File: src/rtl/bpu_pkg.sv
// Shared types for the branch-predictor update block: queue geometry, prediction entry, FSM states.
// Supplies a default MXLEN when the enclosing build has not defined one.
`ifndef MXLEN
`define MXLEN 32
`endif

package bpu_pkg;
  localparam int XLEN     = `MXLEN;
  localparam int PQ_DEPTH = 8;
  localparam int PQ_AW    = $clog2(PQ_DEPTH);
  localparam int PQ_PW    = PQ_AW + 1;

  typedef struct packed {
    logic [XLEN-1:0] pc;
    logic            jump;
    logic [XLEN-1:0] target;
  } pred_entry_t;

  typedef enum logic {
    ST_RUN   = 1'b0,
    ST_FLUSH = 1'b1
  } bpu_state_e;
endpackage

File: src/rtl/pred_queue.sv
// In-order prediction queue: head is visible combinationally, push/pop take effect at the edge.
// Clear overrides push and pop; the caller must not push when full.
module pred_queue
  import bpu_pkg::*;
(
  input  logic        i_clk,
  input  logic        i_rstn,
  input  logic        i_push,
  input  pred_entry_t i_push_dat,
  input  logic        i_pop,
  input  logic        i_clear,
  output logic        o_full,
  output logic        o_empty,
  output pred_entry_t o_head
);
  logic [PQ_PW-1:0] r_wr_ptr;
  logic [PQ_PW-1:0] r_rd_ptr;
  pred_entry_t      r_mem [PQ_DEPTH];
  logic             w_do_push;
  logic             w_do_pop;

  assign o_empty   = (r_wr_ptr == r_rd_ptr);
  assign o_full    = (r_wr_ptr[PQ_AW] != r_rd_ptr[PQ_AW]) &&
                     (r_wr_ptr[PQ_AW-1:0] == r_rd_ptr[PQ_AW-1:0]);
  assign w_do_push = i_push && !o_full && !i_clear;
  assign w_do_pop  = i_pop && !o_empty && !i_clear;
  assign o_head    = r_mem[r_rd_ptr[PQ_AW-1:0]];

  always_ff @(posedge i_clk) begin
    if (!i_rstn || i_clear) begin
      r_wr_ptr <= '0;
      r_rd_ptr <= '0;
    end else begin
      if (w_do_push) r_wr_ptr <= r_wr_ptr + 1'b1;
      if (w_do_pop)  r_rd_ptr <= r_rd_ptr + 1'b1;
    end
  end

  // Payload storage carries no reset; pointers alone define validity.
  always_ff @(posedge i_clk) begin
    if (w_do_push) r_mem[r_wr_ptr[PQ_AW-1:0]] <= i_push_dat;
  end
endmodule

File: src/rtl/bpu_update.sv
// Matches in-order EXU resolves against queued predictions; redirect and predictor-update pulses one cycle after the pop.
// o_pred_ready drops when the queue is full or for the single FLUSH cycle after a mispredict.
module bpu_update
  import bpu_pkg::*;
(
  input  logic            i_clk,
  input  logic            i_rstn,
  input  logic            i_pred_valid,
  input  logic [XLEN-1:0] i_pred_pc,
  input  logic            i_pred_jump,
  input  logic [XLEN-1:0] i_pred_target,
  output logic            o_pred_ready,
  input  logic            i_res_valid,
  input  logic [XLEN-1:0] i_res_pc,
  input  logic            i_res_is_br,
  input  logic            i_res_taken,
  input  logic [XLEN-1:0] i_res_target,
  input  logic            i_flush,
  output logic [XLEN-1:0] o_exu_pcRedirect_npc,
  output logic            o_exu_pcRedirect_npc_valid,
  output logic [XLEN-1:0] o_pc_jumpsrc,
  output logic [XLEN-1:0] o_pc_jumpdst,
  output logic            o_ubtb_update,
  output logic            o_upht_update,
  output logic            o_ghr_update,
  output logic            o_satCnt_update,
  output logic            o_last_jump,
  output logic            o_q_empty,
  output logic            o_order_err,
  output logic [15:0]     o_mispred_cnt
);
  bpu_state_e      r_state;
  bpu_state_e      w_state_nxt;
  logic            w_full;
  logic            w_empty;
  pred_entry_t     w_head;
  pred_entry_t     w_push_dat;
  logic            w_push;
  logic            w_res_act;
  logic            w_pop;
  logic            w_taken;
  logic            w_mispred;
  logic            w_tgt_diff;
  logic            w_clear;
  logic [XLEN-1:0] w_npc;

  logic            r_redir_vld;
  logic [XLEN-1:0] r_npc;
  logic [XLEN-1:0] r_jumpsrc;
  logic [XLEN-1:0] r_jumpdst;
  logic            r_br_upd;
  logic            r_ubtb_upd;
  logic            r_last_jump;
  logic            r_order_err;
  logic [15:0]     r_mispred_cnt;

  assign o_pred_ready = !w_full && (r_state == ST_RUN);
  assign w_push       = i_pred_valid && o_pred_ready && !i_flush;
  assign w_push_dat   = '{pc: i_pred_pc, jump: i_pred_jump, target: i_pred_target};

  // Resolves arriving during FLUSH belong to the squashed path.
  assign w_res_act  = i_res_valid && (r_state == ST_RUN) && !i_flush;
  assign w_pop      = w_res_act && !w_empty;
  assign w_taken    = i_res_is_br && i_res_taken;
  assign w_tgt_diff = (i_res_target != w_head.target);
  assign w_mispred  = (w_taken != w_head.jump) || (w_taken && w_tgt_diff);
  assign w_npc      = w_taken ? i_res_target : (i_res_pc + XLEN'(4));
  assign w_clear    = i_flush || (w_pop && w_mispred);

  pred_queue u_pred_queue (
    .i_clk      (i_clk),
    .i_rstn     (i_rstn),
    .i_push     (w_push),
    .i_push_dat (w_push_dat),
    .i_pop      (w_pop),
    .i_clear    (w_clear),
    .o_full     (w_full),
    .o_empty    (w_empty),
    .o_head     (w_head)
  );

  always_ff @(posedge i_clk) begin
    if (!i_rstn) r_state <= ST_RUN;
    else         r_state <= w_state_nxt;
  end

  always_comb begin
    w_state_nxt = r_state;
    if (i_flush) begin
      w_state_nxt = ST_RUN;
    end else begin
      case (r_state)
        ST_RUN:   if (w_pop && w_mispred) w_state_nxt = ST_FLUSH;
        ST_FLUSH: w_state_nxt = ST_RUN;
        default:  w_state_nxt = ST_RUN;
      endcase
    end
  end

  always_ff @(posedge i_clk) begin
    if (!i_rstn) begin
      r_redir_vld   <= 1'b0;
      r_npc         <= '0;
      r_jumpsrc     <= '0;
      r_jumpdst     <= '0;
      r_br_upd      <= 1'b0;
      r_ubtb_upd    <= 1'b0;
      r_last_jump   <= 1'b0;
      r_order_err   <= 1'b0;
      r_mispred_cnt <= '0;
    end else begin
      r_redir_vld <= w_pop && w_mispred;
      r_br_upd    <= w_pop && i_res_is_br;
      r_ubtb_upd  <= w_pop && w_taken && (!w_head.jump || w_tgt_diff);
      if (w_pop && w_mispred) begin
        r_npc <= w_npc;
        if (r_mispred_cnt != 16'hFFFF) r_mispred_cnt <= r_mispred_cnt + 16'd1;
      end
      if (w_pop && i_res_is_br) begin
        r_last_jump <= i_res_taken;
        r_jumpsrc   <= i_res_pc;
        r_jumpdst   <= i_res_target;
      end
      if (w_res_act && (w_empty || (i_res_pc != w_head.pc))) r_order_err <= 1'b1;
    end
  end

  assign o_exu_pcRedirect_npc       = r_npc;
  assign o_exu_pcRedirect_npc_valid = r_redir_vld;
  assign o_pc_jumpsrc               = r_jumpsrc;
  assign o_pc_jumpdst               = r_jumpdst;
  assign o_ubtb_update              = r_ubtb_upd;
  assign o_upht_update              = r_br_upd;
  assign o_ghr_update               = r_br_upd;
  assign o_satCnt_update            = r_br_upd;
  assign o_last_jump                = r_last_jump;
  assign o_q_empty                  = w_empty;
  assign o_order_err                = r_order_err;
  assign o_mispred_cnt              = r_mispred_cnt;
endmodule

File: config.mk
export PLATFORM = ihp-sg13g2
export DESIGN_NAME = bpu_update
export DESIGN_NICKNAME = d
export VERILOG_FILES = /design/src/rtl/bpu_pkg.sv /design/src/rtl/pred_queue.sv /design/src/rtl/bpu_update.sv
export SDC_FILE = /design/constraint.sdc
export NUM_CORES = 1
export LEC_CHECK = 0
export BUFFER_PORTS_ARGS = -buffer_cell sg13g2_buf_2
export CAP_MARGIN = 20
export CORE_MARGIN = 24
export CORE_UTILIZATION = 30
export CTS_CLUSTER_DIAMETER = 50
export DETAILED_ROUTE_END_ITERATION = 10
export PLACE_DENSITY = 0.51
export SYNTH_ARGS = -nofsm -noshare
export SYNTH_HDL_FRONTEND = slang
export SYNTH_HIERARCHICAL = 1
export SYNTH_SLANG_ARGS = --single-unit
File: constraint.sdc
create_clock -name i_clk -period 3.9 [get_ports i_clk]
set_input_delay 0.78 -clock i_clk [delete_from_list [all_inputs] [get_ports i_clk]]
set_output_delay 0.78 -clock i_clk [all_outputs]
set_load 0.005 [all_outputs]
==> results of run 1 <==
==> path summary, 6_finish.rpt <==
path,cells past startpoint,endpoint,start
worst min register to register,2,o_exu_pcRedirect_npc[17],o_exu_pcRedirect_npc[17]
worst max-delay path,15,u_pred_queue/r_mem[0][10],register
worst min-delay path,2,o_exu_pcRedirect_npc[17],o_exu_pcRedirect_npc[17]
worst max register to register,15,u_pred_queue/r_mem[0][10],register
==> cell usage in the layout, fill, tap and decap left out, types with 22 or more instances in the layout <==
cell type / netlist / routed
buf_16: 48 / 184
inv_1: 32 / 53
o21ai_1: 48 / 48
buf_2: 25 / 281
nand2_1: 104 / 104
mux4_1: 130 / 130
dfrbpq_1: 649 / 649
xor2_1: 67 / 67
a21oi_1: 105 / 105
buf_1: 141 / 194
nor2_1: 49 / 49
nand4_1: 22 / 22
mux2_1: 594 / 594
tiehi: 2 / 649
nand3_1: 94 / 94
xnor2_1: 24 / 24
==> power by group through the flow <==
stage          logic [mW]  clock network, mW  registers, mW
2_1_floorplan       0.607                  0           9.46
4_1_cts             0.869               10.1           9.43
5_1_grt             0.954               10.4           9.44
3_3_place_gp        0.864                  0           9.50
6_report            0.865               10.0           9.43
3_5_place_dp        0.863                  0           9.50
==> flip-flops by register name, indices dropped and copies added, names as in the netlist, 4 cells and up, named ones only <==
register	cells
u_pred_queue/r_mem	520
u_pred_queue/r_rd_ptr	4
o_pc_jumpsrc	32
o_mispred_cnt	16
o_pc_jumpdst	32
u_pred_queue/r_wr_ptr	4
o_exu_pcRedirect_npc	32
==> layout make-up <==
class,instances,share of cell area
flip-flops and latches,649,0.441
inverters,32,0.00242
diodes,4,0.000302
clock buffers,200,0.121
repair buffers,493,0.0591
clock inverters,50,0.00501
tie cells,649,0.0654
multi-input cells,1358,0.305
==> per-stage QoR <==
step	worst slack [ns]	instance area, um2	cells
2_1_floorplan	1.04	62900	2937
3_3_place_gp	0.472	62900	3181
3_5_place_dp	0.454	62900	3181
4_1_cts	0.443	72000	3431
5_1_grt	0.284	72000	3431
6_report	0.477	72000	3435
==> cells by family (layout without fill, tap and decap cells) <==
kind of cell | Yosys count | count (layout) | synth area share
buffers and inverters | 281 | 775 | 0.0751
and+or+nand+nor | 370 | 370 | 0.0568
other | 2 | 653 | 0.000249
muxes | 724 | 724 | 0.270
AOI/OAI and AO/OA | 173 | 173 | 0.0283
DFF | 649 | 649 | 0.546
xor gates and xnor gates | 91 | 91 | 0.0227
==> critical path, cell delays in order, from the launching register on <==
cell and delay [ns]:
dfrbpq_1 0.43, buf_1 0.29, buf_2 0.24, mux4_1 0.20
mux2_1 0.15, nor2b_1 0.11, nor4_1 0.14, nand4_1 0.16
nor4_2 0.18, a21o_1 0.17, nand2b_1 0.12, nor2_1 0.18
nand3_1 0.22, buf_2 0.23, buf_1 0.26, mux2_1 0.19
==> metal layers <==
| metal | GRT usage | routed length, um | vias up |
|---|---|---|---|
| Metal4 | 0.00103 | 2080 | 10 |
| Metal3 | 0.127 | 65500 | 223 |
| Metal1 | - | - | 10435 |
| Metal2 | 0.171 | 70100 | 8986 |
| Metal5 | 0 | 23 | - |
==> impl_results.md, run 1 <==
* FMAX at roughly 300 MHz
* FP Rows at 115
* Io pins at approximately 260
* Final hold violation count at 0
* Worst-Skew Late Latency at 0.41 ns
* Setup Buffers After CTS at 0
* First-pass GRT wire length at around 190000 um
* PortBufs at approximately 260
* Register area share after synthesis at 0.546
* CTS HTree Levels at 5
* Post-DP HPWL at approximately 110000 um
* Fillers at 11.6k
* DR pass1 iterations at 5
* Clock Path Buffers at 4
* Synthesized flop and latch total at approximately 650
* Status: finished with violations
* Switch Pwr at 3.34 mW
* Vias at 19.7k
* Vias per inst at 5.72
* Num CTS Buffers at 168
* Leakage at 7960 nW
* Synthesis Warnings at 4
* Unique masters post-synth at 35
* Mapped cell area at 58200 um2
* Clk root buf: buf_16
* CP endpoint kind: register
* GRT Residual Overflow at 0
* Final Cycle Share at 0.878
* Core Box Area at 191000 um2
* PD cells at approximately 280 nW/um2
* CP Class: reg2reg
* Antenna viol nets, final at 0
* Crit path arrival time at 3.71 ns
* Internal Power at 17.0 mW
* CP required at 4.19 ns
* Top post-synthesis cells by count: dfrbpq_1, mux2_1, buf_1
* Most frequent cell after synthesis: dfrbpq_1
* Comb power frac at 0.043
* VDD IR max at 11.0 mV
* Max-Cap Viols at 0
* Clock Skew at approximately 0.014 ns
* Layout cell share with drive strength beyond 1 at 0.156
* Sequential group share of total power at 0.464
* Synthesis-to-layout area growth at 23.8%
* Total power at about 20 mW
* Chip width at 488 um
* GP Congestion at 0.518
* Layout net count at 3487
* Die Y at 488 um
* Largest net degree at the start of global routing at 17
* Die area at about 240000 um2
* Worst-Margin Slew at 0.575 ns
* Yosys top cell by area: dfrbpq_1
* Iteration-0 DRC Markers at 975
* Worst Hold Class: reg2reg
* Pins over their slew limit at 0
* Initial antenna violation count at 0
* Tapcells at 0
* Area occupied by multi-input gates at 22000 um2
* Via count of the first global-routing pass at 21.5k
* Synth area leaders: dfrbpq_1, mux2_1, mux4_1, buf_16, buf_1
* Routed length per placed instance at ~40 um
* Starting Density at 0.304
* Prevailing post-synth register cell: dfrbpq_1
* Final core utilization at 0.377
* Worst hold slack at 0.286 ns
* RSZ-0062 raised after global routing: false
* Worst Path Max Fanout at 8
* Clk slew on worst S/H paths at 0.02 ns
* Final setup fails at 0
* # hold bufs at CTS at 0
* Syn Inst Count at 2290
* Max-fanout violation count at 2
* R2R setup slack at roughly 0.48 ns
* Clock sink count at 649
* Detailed-route DRC error count at 0
* Post_cts resized at 0
* Min cycle time layout at 3.42 ns
* CP Launch Type: register
* Synth Area per Inst at ~25 um2
* Setup_tns at 0 ns
* CTS tree: built
* Seq. cell area at between 30000 and 40000 um2
* WL final at 138000 um
* Sw Share at 0.165
* Yosys top cell area share at 0.546
* Clock power share at 0.493
* Failing checks: fanout limit
* GRT Overall Usage at 0.0739
* Slew HR at 0.771
(Power assumes the default switching activity.)
==> inputs of run 2 (changes only) <==
CAP_MARGIN = 40   (was 20)
GPL_TIMING_DRIVEN = 0   (was default)
==> run 2 against run 1 <==
  * Largest cell class unchanged
  * Cell count is 2.9% higher
  * Power is 0.67% higher
  * Sequential share of layout area is 2.0 points lower
  * Die area stayed put
  * The run still ends with fanout limit unresolved
  * Clock power hardly changed
  * Count of clock-buffer cells in the layout is 3 higher
  * Sequential power hardly changed
  * Highest routed layer unchanged
  * Routed wire length is 13% higher
  * Register-to-register slack worse by 0.33 ns
  * Critical endpoint is now u_pred_queue/r_rd_ptr[2]
  * Via count is 4.1% higher
  * Hold slack better by 0.0042 ns
==> impl_results.md, run 2 (same netlist as run 1, synthesis figures left out) <==
* Status: finished with violations
* Failing checks: fanout limit
* FP Rows at 115 (unchanged)
* Clock Path Buffers at 4 (unchanged)
* Starting Density at 0.304 (unchanged)
* GRT Overall Usage at 0.0832 (+0.00931)
* Initial antenna violation count at 2 (+2)
* Vias per inst at 5.79 (+1.2%)
* Clock sink count at 649 (unchanged)
* Layout net count at 3590 (+3.0%)
* Worst Hold Class: reg2reg
* WL final at 155000 um (+13%)
* Synthesis-to-layout area growth at 29.8%
* Via count of the first global-routing pass at 22.3k (+3.8%)
* Detailed-route DRC error count at 0 (unchanged)
* Slew HR at 0.798 (+0.0270)
* GP Congestion at 0.515 (-0.62%)
* Max reg flops at 520 (unchanged)
* Num CTS Buffers at 171 (+1.8%)
* Final Cycle Share at 0.962 (+0.0848)
* Pins over their slew limit at 0 (unchanged)
* Hold path startpoint: o_exu_pcRedirect_npc[14]
* PortBufs at 179 (-30%)
* CP Launch Type: register
* Min cycle time layout at 3.75 ns (+0.331 ns)
* Place WS at -1.54 ns (-1.99 ns)
* ANT cells at 0 (-4)
* FF-to-FF path depth at 31 (+16)
* Worst hold slack at 0.290 ns (+0.00419 ns)
* Iteration-0 DRC Markers at 930 (-4.6%)
* CP required at 4.18 ns (about the same)
* CTS tree: built
* Leakage at 7840 nW (-1.5%)
* Clk root buf: buf_16
* Chip width at 488 um (unchanged)
* DR pass1 iterations at 5 (unchanged)
* CP endpoint kind: register
* CTS HTree Levels at 5 (unchanged)
* Max-Cap Viols at 0 (unchanged)
* Largest net degree at the start of global routing at 17 (unchanged)
* Tapcells at 0 (unchanged)
* GRT Residual Overflow at 0 (unchanged)
* Final setup fails at 0 (unchanged)
* FF-to-FF End: u_pred_queue/r_rd_ptr[2]
* Worst-Margin Slew at 0.507 ns (-0.0676 ns)
* Setup_tns at 0 ns (unchanged)
* CP endpoint: u_pred_queue/r_rd_ptr[2]
* Core Box Area at 191000 um2 (unchanged)
* Worst Path Max Fanout at 8 (unchanged)
* PD cells at 271 nW/um2 (-4.0%)
* Post-DP HPWL at 124000 um (+15%)
* Fillers at 11.3k (-2.2%)
* Total power at 20.4 mW (+0.67%)
* Clock Skew at 0.0149 ns (+0.000681 ns)
* Slowest CP cell: nand4_1
* Io pins at 257 (unchanged)
* Final hold violation count at 0 (unchanged)
* Dpl cell area at 65600 um2 (+4.2%)
* Antenna viol nets, final at 0 (unchanged)
* Crit-path most repeated cell: buf_1
* First-pass GRT wire length at 210000 um (+10%)
* Die area at 239000 um2 (unchanged)
* Vias at 20.5k (+4.1%)
* Final Cell Area at 75600 um2 (+4.9%)
* Layout cell share with drive strength beyond 1 at 0.169 (+0.0139)
* Crit-path max cell delay at 0.29 ns (-0.14 ns)
* Worst-Skew Late Latency at 0.41 ns (about the same)
* Die Y at 488 um (unchanged)
* R2R setup slack at 0.15 ns (-0.33 ns)
* CP Class: reg2reg
* FMAX at 266 MHz (-8.8%)
* Clk slew on worst S/H paths at 0.02 ns (about the same)
* Max-fanout violation count at 1 (-1)
* Setup WS post-layout at 0.147 ns (-0.331 ns)
* RSZ-0062 raised after global routing: false
* VDD IR max at 7.36 mV (-33%)
* Crit path arrival time at 4.03 ns (+0.32 ns)
* Routed length per placed instance at 43.9 um (+9.5%)
* Commonest non-fill, non-tap cells in the layout: dfrbpq_1, tiehi, mux2_1
-- run 2: cell count changes in the layout (fill, tap and decap cells not counted), moves of 4 or more --
cell	previous run	this run
buf_16	184	237
buf_4	14	19
buf_1	194	244
buf_8	20	66
antennanp	4	0
buf_2	281	230
-- run 2: final cells by class --
type                       count  area [um2]  area share
sequential                   649       31800       0.421
multi-input combinational   1358       22100       0.292
clock buffer                 203        8790       0.116
tie                          649        4710      0.0623
buffer                       247        4390      0.0582
timing repair buffer         346        3250      0.0430
clock inverter                50         367     0.00485
inverter                      32         174     0.00231
-- run 2: worst max-delay path, delay by kind of cell (launching register included) --
kind / cells / cell delay, ns
xor+xnor: 1 / 0.24
buf+inv: 22 / 1.84
compound gates: 2 / 0.25
flops: 1 / 0.16
mux: 1 / 0.24
simple gates: 5 / 0.89
-- run 2: worst min path at each step --
stage | endpoint | slack (ns) | cells after the start
finish | o_exu_pcRedirect_npc[14] | 0.29 | 2
global route | o_exu_pcRedirect_npc[14] | 0.30 | 2
CTS | o_exu_pcRedirect_npc[14] | 0.29 | 2
detailed placement | o_exu_pcRedirect_npc[14] | 0.28 | 2
global placement | o_exu_pcRedirect_npc[9] | 0.28 | 2
floorplan | o_order_err | 0.27 | 2
-- run 2: per-stage QoR --
step | std cells | util
2_1_floorplan | 2937 | -
3_3_place_gp | 3116 | 0.337
3_5_place_dp | 3262 | 0.343
4_1_cts | 3534 | 0.395
5_1_grt | 3534 | 0.395
6_report | 3534 | 0.395
-- run 2: timing repair --
item	CTS	global route
pin swaps	7	5
resized for setup	122	13
hold buffers	0	0
setup endpoints to repair	555	223
setup buffers	19	2
-- run 2: per-layer routing --
layer,vias to the layer above,global-route usage,wire [um]
Metal5,-,0,53
Metal4,10,0.000139,1170
Metal2,9576,0.186,77800
Metal1,10656,-,-
Metal3,213,0.149,76000
-- run 2: report_power, final --
group | internal, mW | total [mW] | switching, mW
combinational | 0.431 | 0.915 | 0.484
sequential | 9.34 | 9.42 | 0.0818
clock | 7.27 | 10.1 | 2.83
total | 17.0 | 20.4 | 3.40
==> inputs of run 3 (changes only) <==
ABC_AREA = 1   (was default)
==> run 3 against run 2 <==
  * The run still ends with fanout limit unresolved
  * First-iteration DRC count is 84% higher
  * Sequential cell count unchanged
  * Clock power barely moved
  * Synthesized area is 4.0% higher
  * Maximum frequency is 1.1% higher
  * Combinational power fell by 2.5%
  * Critical path depth is 1 lower
  * Routed wire length rose by 23%
  * Sequential power fell by 0.5%
  * Sequential share of layout area shrank 2.3 points
  * Critical path type unchanged
  * Largest power group unchanged
  * Highest routed layer unchanged
==> impl_results.md, run 3 <==
* Die Y at 497 um (+1.8%)
* Area occupied by multi-input gates at 22500 um2 (+2.1%)
* First-pass GRT wire length at 264000 um (+26%)
* Sw Share at 0.173 (+0.00664)
* Worst Hold Class: reg2reg
* Vias at 29.9k (+46%)
* Synth area leaders: dfrbpq_1, o21ai_1, nand2_1, a21oi_1, nand2_2
* Clk slew on worst S/H paths at 0.02 ns (about the same)
* Failing checks: fanout limit
* Clock power share at 0.500 (+0.006)
* Clock Path Buffers at 4 (unchanged)
* Synthesized flop and latch total at 649 (unchanged)
* GP Congestion at 0.535 (+3.9%)
* Clock sink count at 649 (unchanged)
* Routed length per placed instance at 36.8 um (-16%)
* PortBufs at 255 (+42%)
* Prevailing post-synth register cell: dfrbpq_1
* Layout net count at 5219 (+45%)
* Register area share after synthesis at 0.525 (-0.0212)
* Slew HR at 0.777 (-0.0206)
* Antenna viol nets, final at 0 (unchanged)
* Leakage at 8020 nW (+2.3%)
* PD cells at 257 nW/um2 (-4.9%)
* Status: finished with violations
* Core Box Area at 200000 um2 (+4.6%)
* Fillers at 12.6k (+11%)
* Tapcells at 0 (unchanged)
* Most frequent cell after synthesis: o21ai_1
* Dpl cell area at 69500 um2 (+6.0%)
* Seq. cell area at 31800 um2 (about the same)
* Worst Path Max Fanout at 8 (unchanged)
* Clock Skew at 0.0153 ns (+0.000400 ns)
* Min cycle time layout at 3.71 ns (-0.0413 ns)
* Slowest CP cell: dfrbpq_2
* Max-fanout violation count at 1 (unchanged)
* Total power at 20.5 mW (+0.49%)
* Post-DP HPWL at 154000 um (+24%)
* CP Class: reg2reg
* Final Cell Area at 79800 um2 (+5.7%)
* Worst-Skew Late Latency at 0.41 ns (about the same)
* Iteration-0 DRC Markers at 1709 (+84%)
* Max-Cap Viols at 0 (unchanged)
* CP Launch Type: register
* Commonest non-fill, non-tap cells in the layout: o21ai_1, tiehi, dfrbpq_1
* VDD IR max at 8.07 mV (+9.6%)
* # hold bufs at CTS at 0 (unchanged)
* Sequential group share of total power at 0.456 (-0.005)
* Worst hold slack at 0.283 ns (-0.00644 ns)
* Num CTS Buffers at 178 (+4.1%)
* Crit-path max cell delay at 0.23 ns (-0.06 ns)
* Via count of the first global-routing pass at 30.5k (+36%)
* Mapped cell area at 60500 um2 (+4.0%)
* GRT Overall Usage at 0.0971 (+0.0140)
* Crit-path most repeated cell: buf_8
* Clk root buf: buf_16
* Io pins at 257 (unchanged)
* CTS HTree Levels at 5 (unchanged)
* Detailed-route DRC error count at 0 (unchanged)
* Pins over their slew limit at 0 (unchanged)
* CP required at 4.18 ns (about the same)
* Initial antenna violation count at 3 (+1)
* Syn Inst Count at 3713 (+62%)
* Synthesis Warnings at 4 (unchanged)
* Top post-synthesis cells by count: o21ai_1, dfrbpq_1, nand2_1
* Chip width at 497 um (+1.8%)
* FP Rows at 118 (+2.6%)
* Yosys top cell by area: dfrbpq_1
* Final hold violation count at 0 (unchanged)
* GRT Residual Overflow at 0 (unchanged)
* Layout cell share with drive strength beyond 1 at 0.187 (+0.0175)
* Switch Pwr at 3.55 mW (+4.5%)
* Yosys top cell area share at 0.525 (-0.0212)
* Synth Area per Inst at 16.3 um2 (-36%)
* Die area at 247000 um2 (+3.6%)
* Internal Power at 17.0 mW (-0.31%)
* Comb power frac at 0.043 (-0.002)
* Final Cycle Share at 0.952 (-0.0106)
* Final setup fails at 0 (unchanged)
* Max reg flops at 520 (unchanged)
* Vias per inst at 5.79 (+0.10%)
* CP endpoint kind: register
* Unique masters post-synth at 30 (-14%)
* Starting Density at 0.302 (-0.00171)
* FMAX at 269 MHz (+1.1%)
* ANT cells at 0 (unchanged)
* CTS tree: built
* Largest net degree at the start of global routing at 17 (unchanged)
* Synthesis-to-layout area growth at 31.9%
* WL final at 190000 um (+23%)
* DR pass1 iterations at 5 (unchanged)
* Worst-Margin Slew at 0.559 ns (+0.0518 ns)
* Most common cell after layout, fill and taps aside: o21ai_1
* Crit path arrival time at 3.99 ns (-0.04 ns)
[run 3: cell count changes after synthesis, sizes merged, moves of 44 or more]
cell	previous run	this run
nand2	104	746
a21oi	105	241
inv	32	316
mux4	130	0
nand4	22	144
xor2	67	11
buf	249	293
nor2	49	189
o21ai	48	893
nand3	94	37
mux2	594	65
[run 3: kinds of logic (layout without fill, tap and decap cells)]
group           Yosys count  after routing  share of synthesized area
simple gates           1190           1190                      0.167
compound gates         1155           1155                      0.174
flops                   649            649                      0.525
buf+inv                 609           1415                      0.104
mux                      65             65                     0.0195
xor+xnor                 43             43                     0.0103
other cells               2            649                   0.000240
[run 3: worst paths after layout]
check	start	to	slack (ns)	cells after the start
worst max-delay path	register	u_pred_queue/r_mem[0][9]	0.19	30
worst min-delay path	u_pred_queue/r_mem[2][35]	u_pred_queue/r_mem[2][35]	0.28	2
worst max register to register	register	u_pred_queue/r_mem[0][9]	0.19	30
worst min register to register	u_pred_queue/r_mem[2][35]	u_pred_queue/r_mem[2][35]	0.28	2
[run 3: routing by layer]
metal	share of wire	global-route usage	wire, um	vias up
Metal4	0.037	0.00352	6980	18
Metal5	0.00095	0	180	-
Metal2	0.50	0.225	95100	14019
Metal3	0.46	0.165	88100	746
Metal1	-	-	-	15149
[run 3: area by class of cell]
class                      instances  share of cell area
multi-input combinational       2453               0.282
buffer                           289              0.0593
sequential                       649               0.398
clock inverter                    55             0.00491
clock buffer                     208               0.112
timing repair buffer             547              0.0628
inverter                         316              0.0217
tie                              649              0.0590
[run 3: through the flow]
step	util	setup TNS (ns)	worst slack, ns	instances
2_1_floorplan	-	0	1.10	4360
3_5_place_dp	0.347	-851.01	-2.15	4882
5_1_grt	0.399	-2.37	-0.0481	5166
6_report	0.399	0	0.188	5166
4_1_cts	0.396	0	0.00940	5152
3_3_place_gp	0.337	-200.84	-0.508	4615
[run 3: timing repair]
item | 4_1_cts | 5_1_grt
setup buffers | 10 | 18
pin swaps | 6 | 10
setup endpoints to repair | 580 | 463
hold endpoints to repair | 0 | 0
resized for setup | 109 | 63
[run 3: critical path, delay by kind of cell, from the launching register on]
| family | cells | cell delay [ns] |
|---|---|---|
| AO/OA/AOI/OAI | 5 | 0.57 |
| buffers and inverters | 14 | 1.43 |
| flip-flops | 1 | 0.23 |
| multiplexers | 1 | 0.19 |
| AND/OR/NAND/NOR | 10 | 1.13 |
[run 3: power by group through the flow]
stage          Sequential (mW)  Combinational [mW]  Clock (mW)
2_1_floorplan             9.42               0.502           0
3_3_place_gp              9.43               0.841           0
3_5_place_dp              9.44               0.861           0
4_1_cts                   9.37               0.872        10.3
5_1_grt                   9.38               0.986        10.6
6_report                  9.37               0.892        10.3
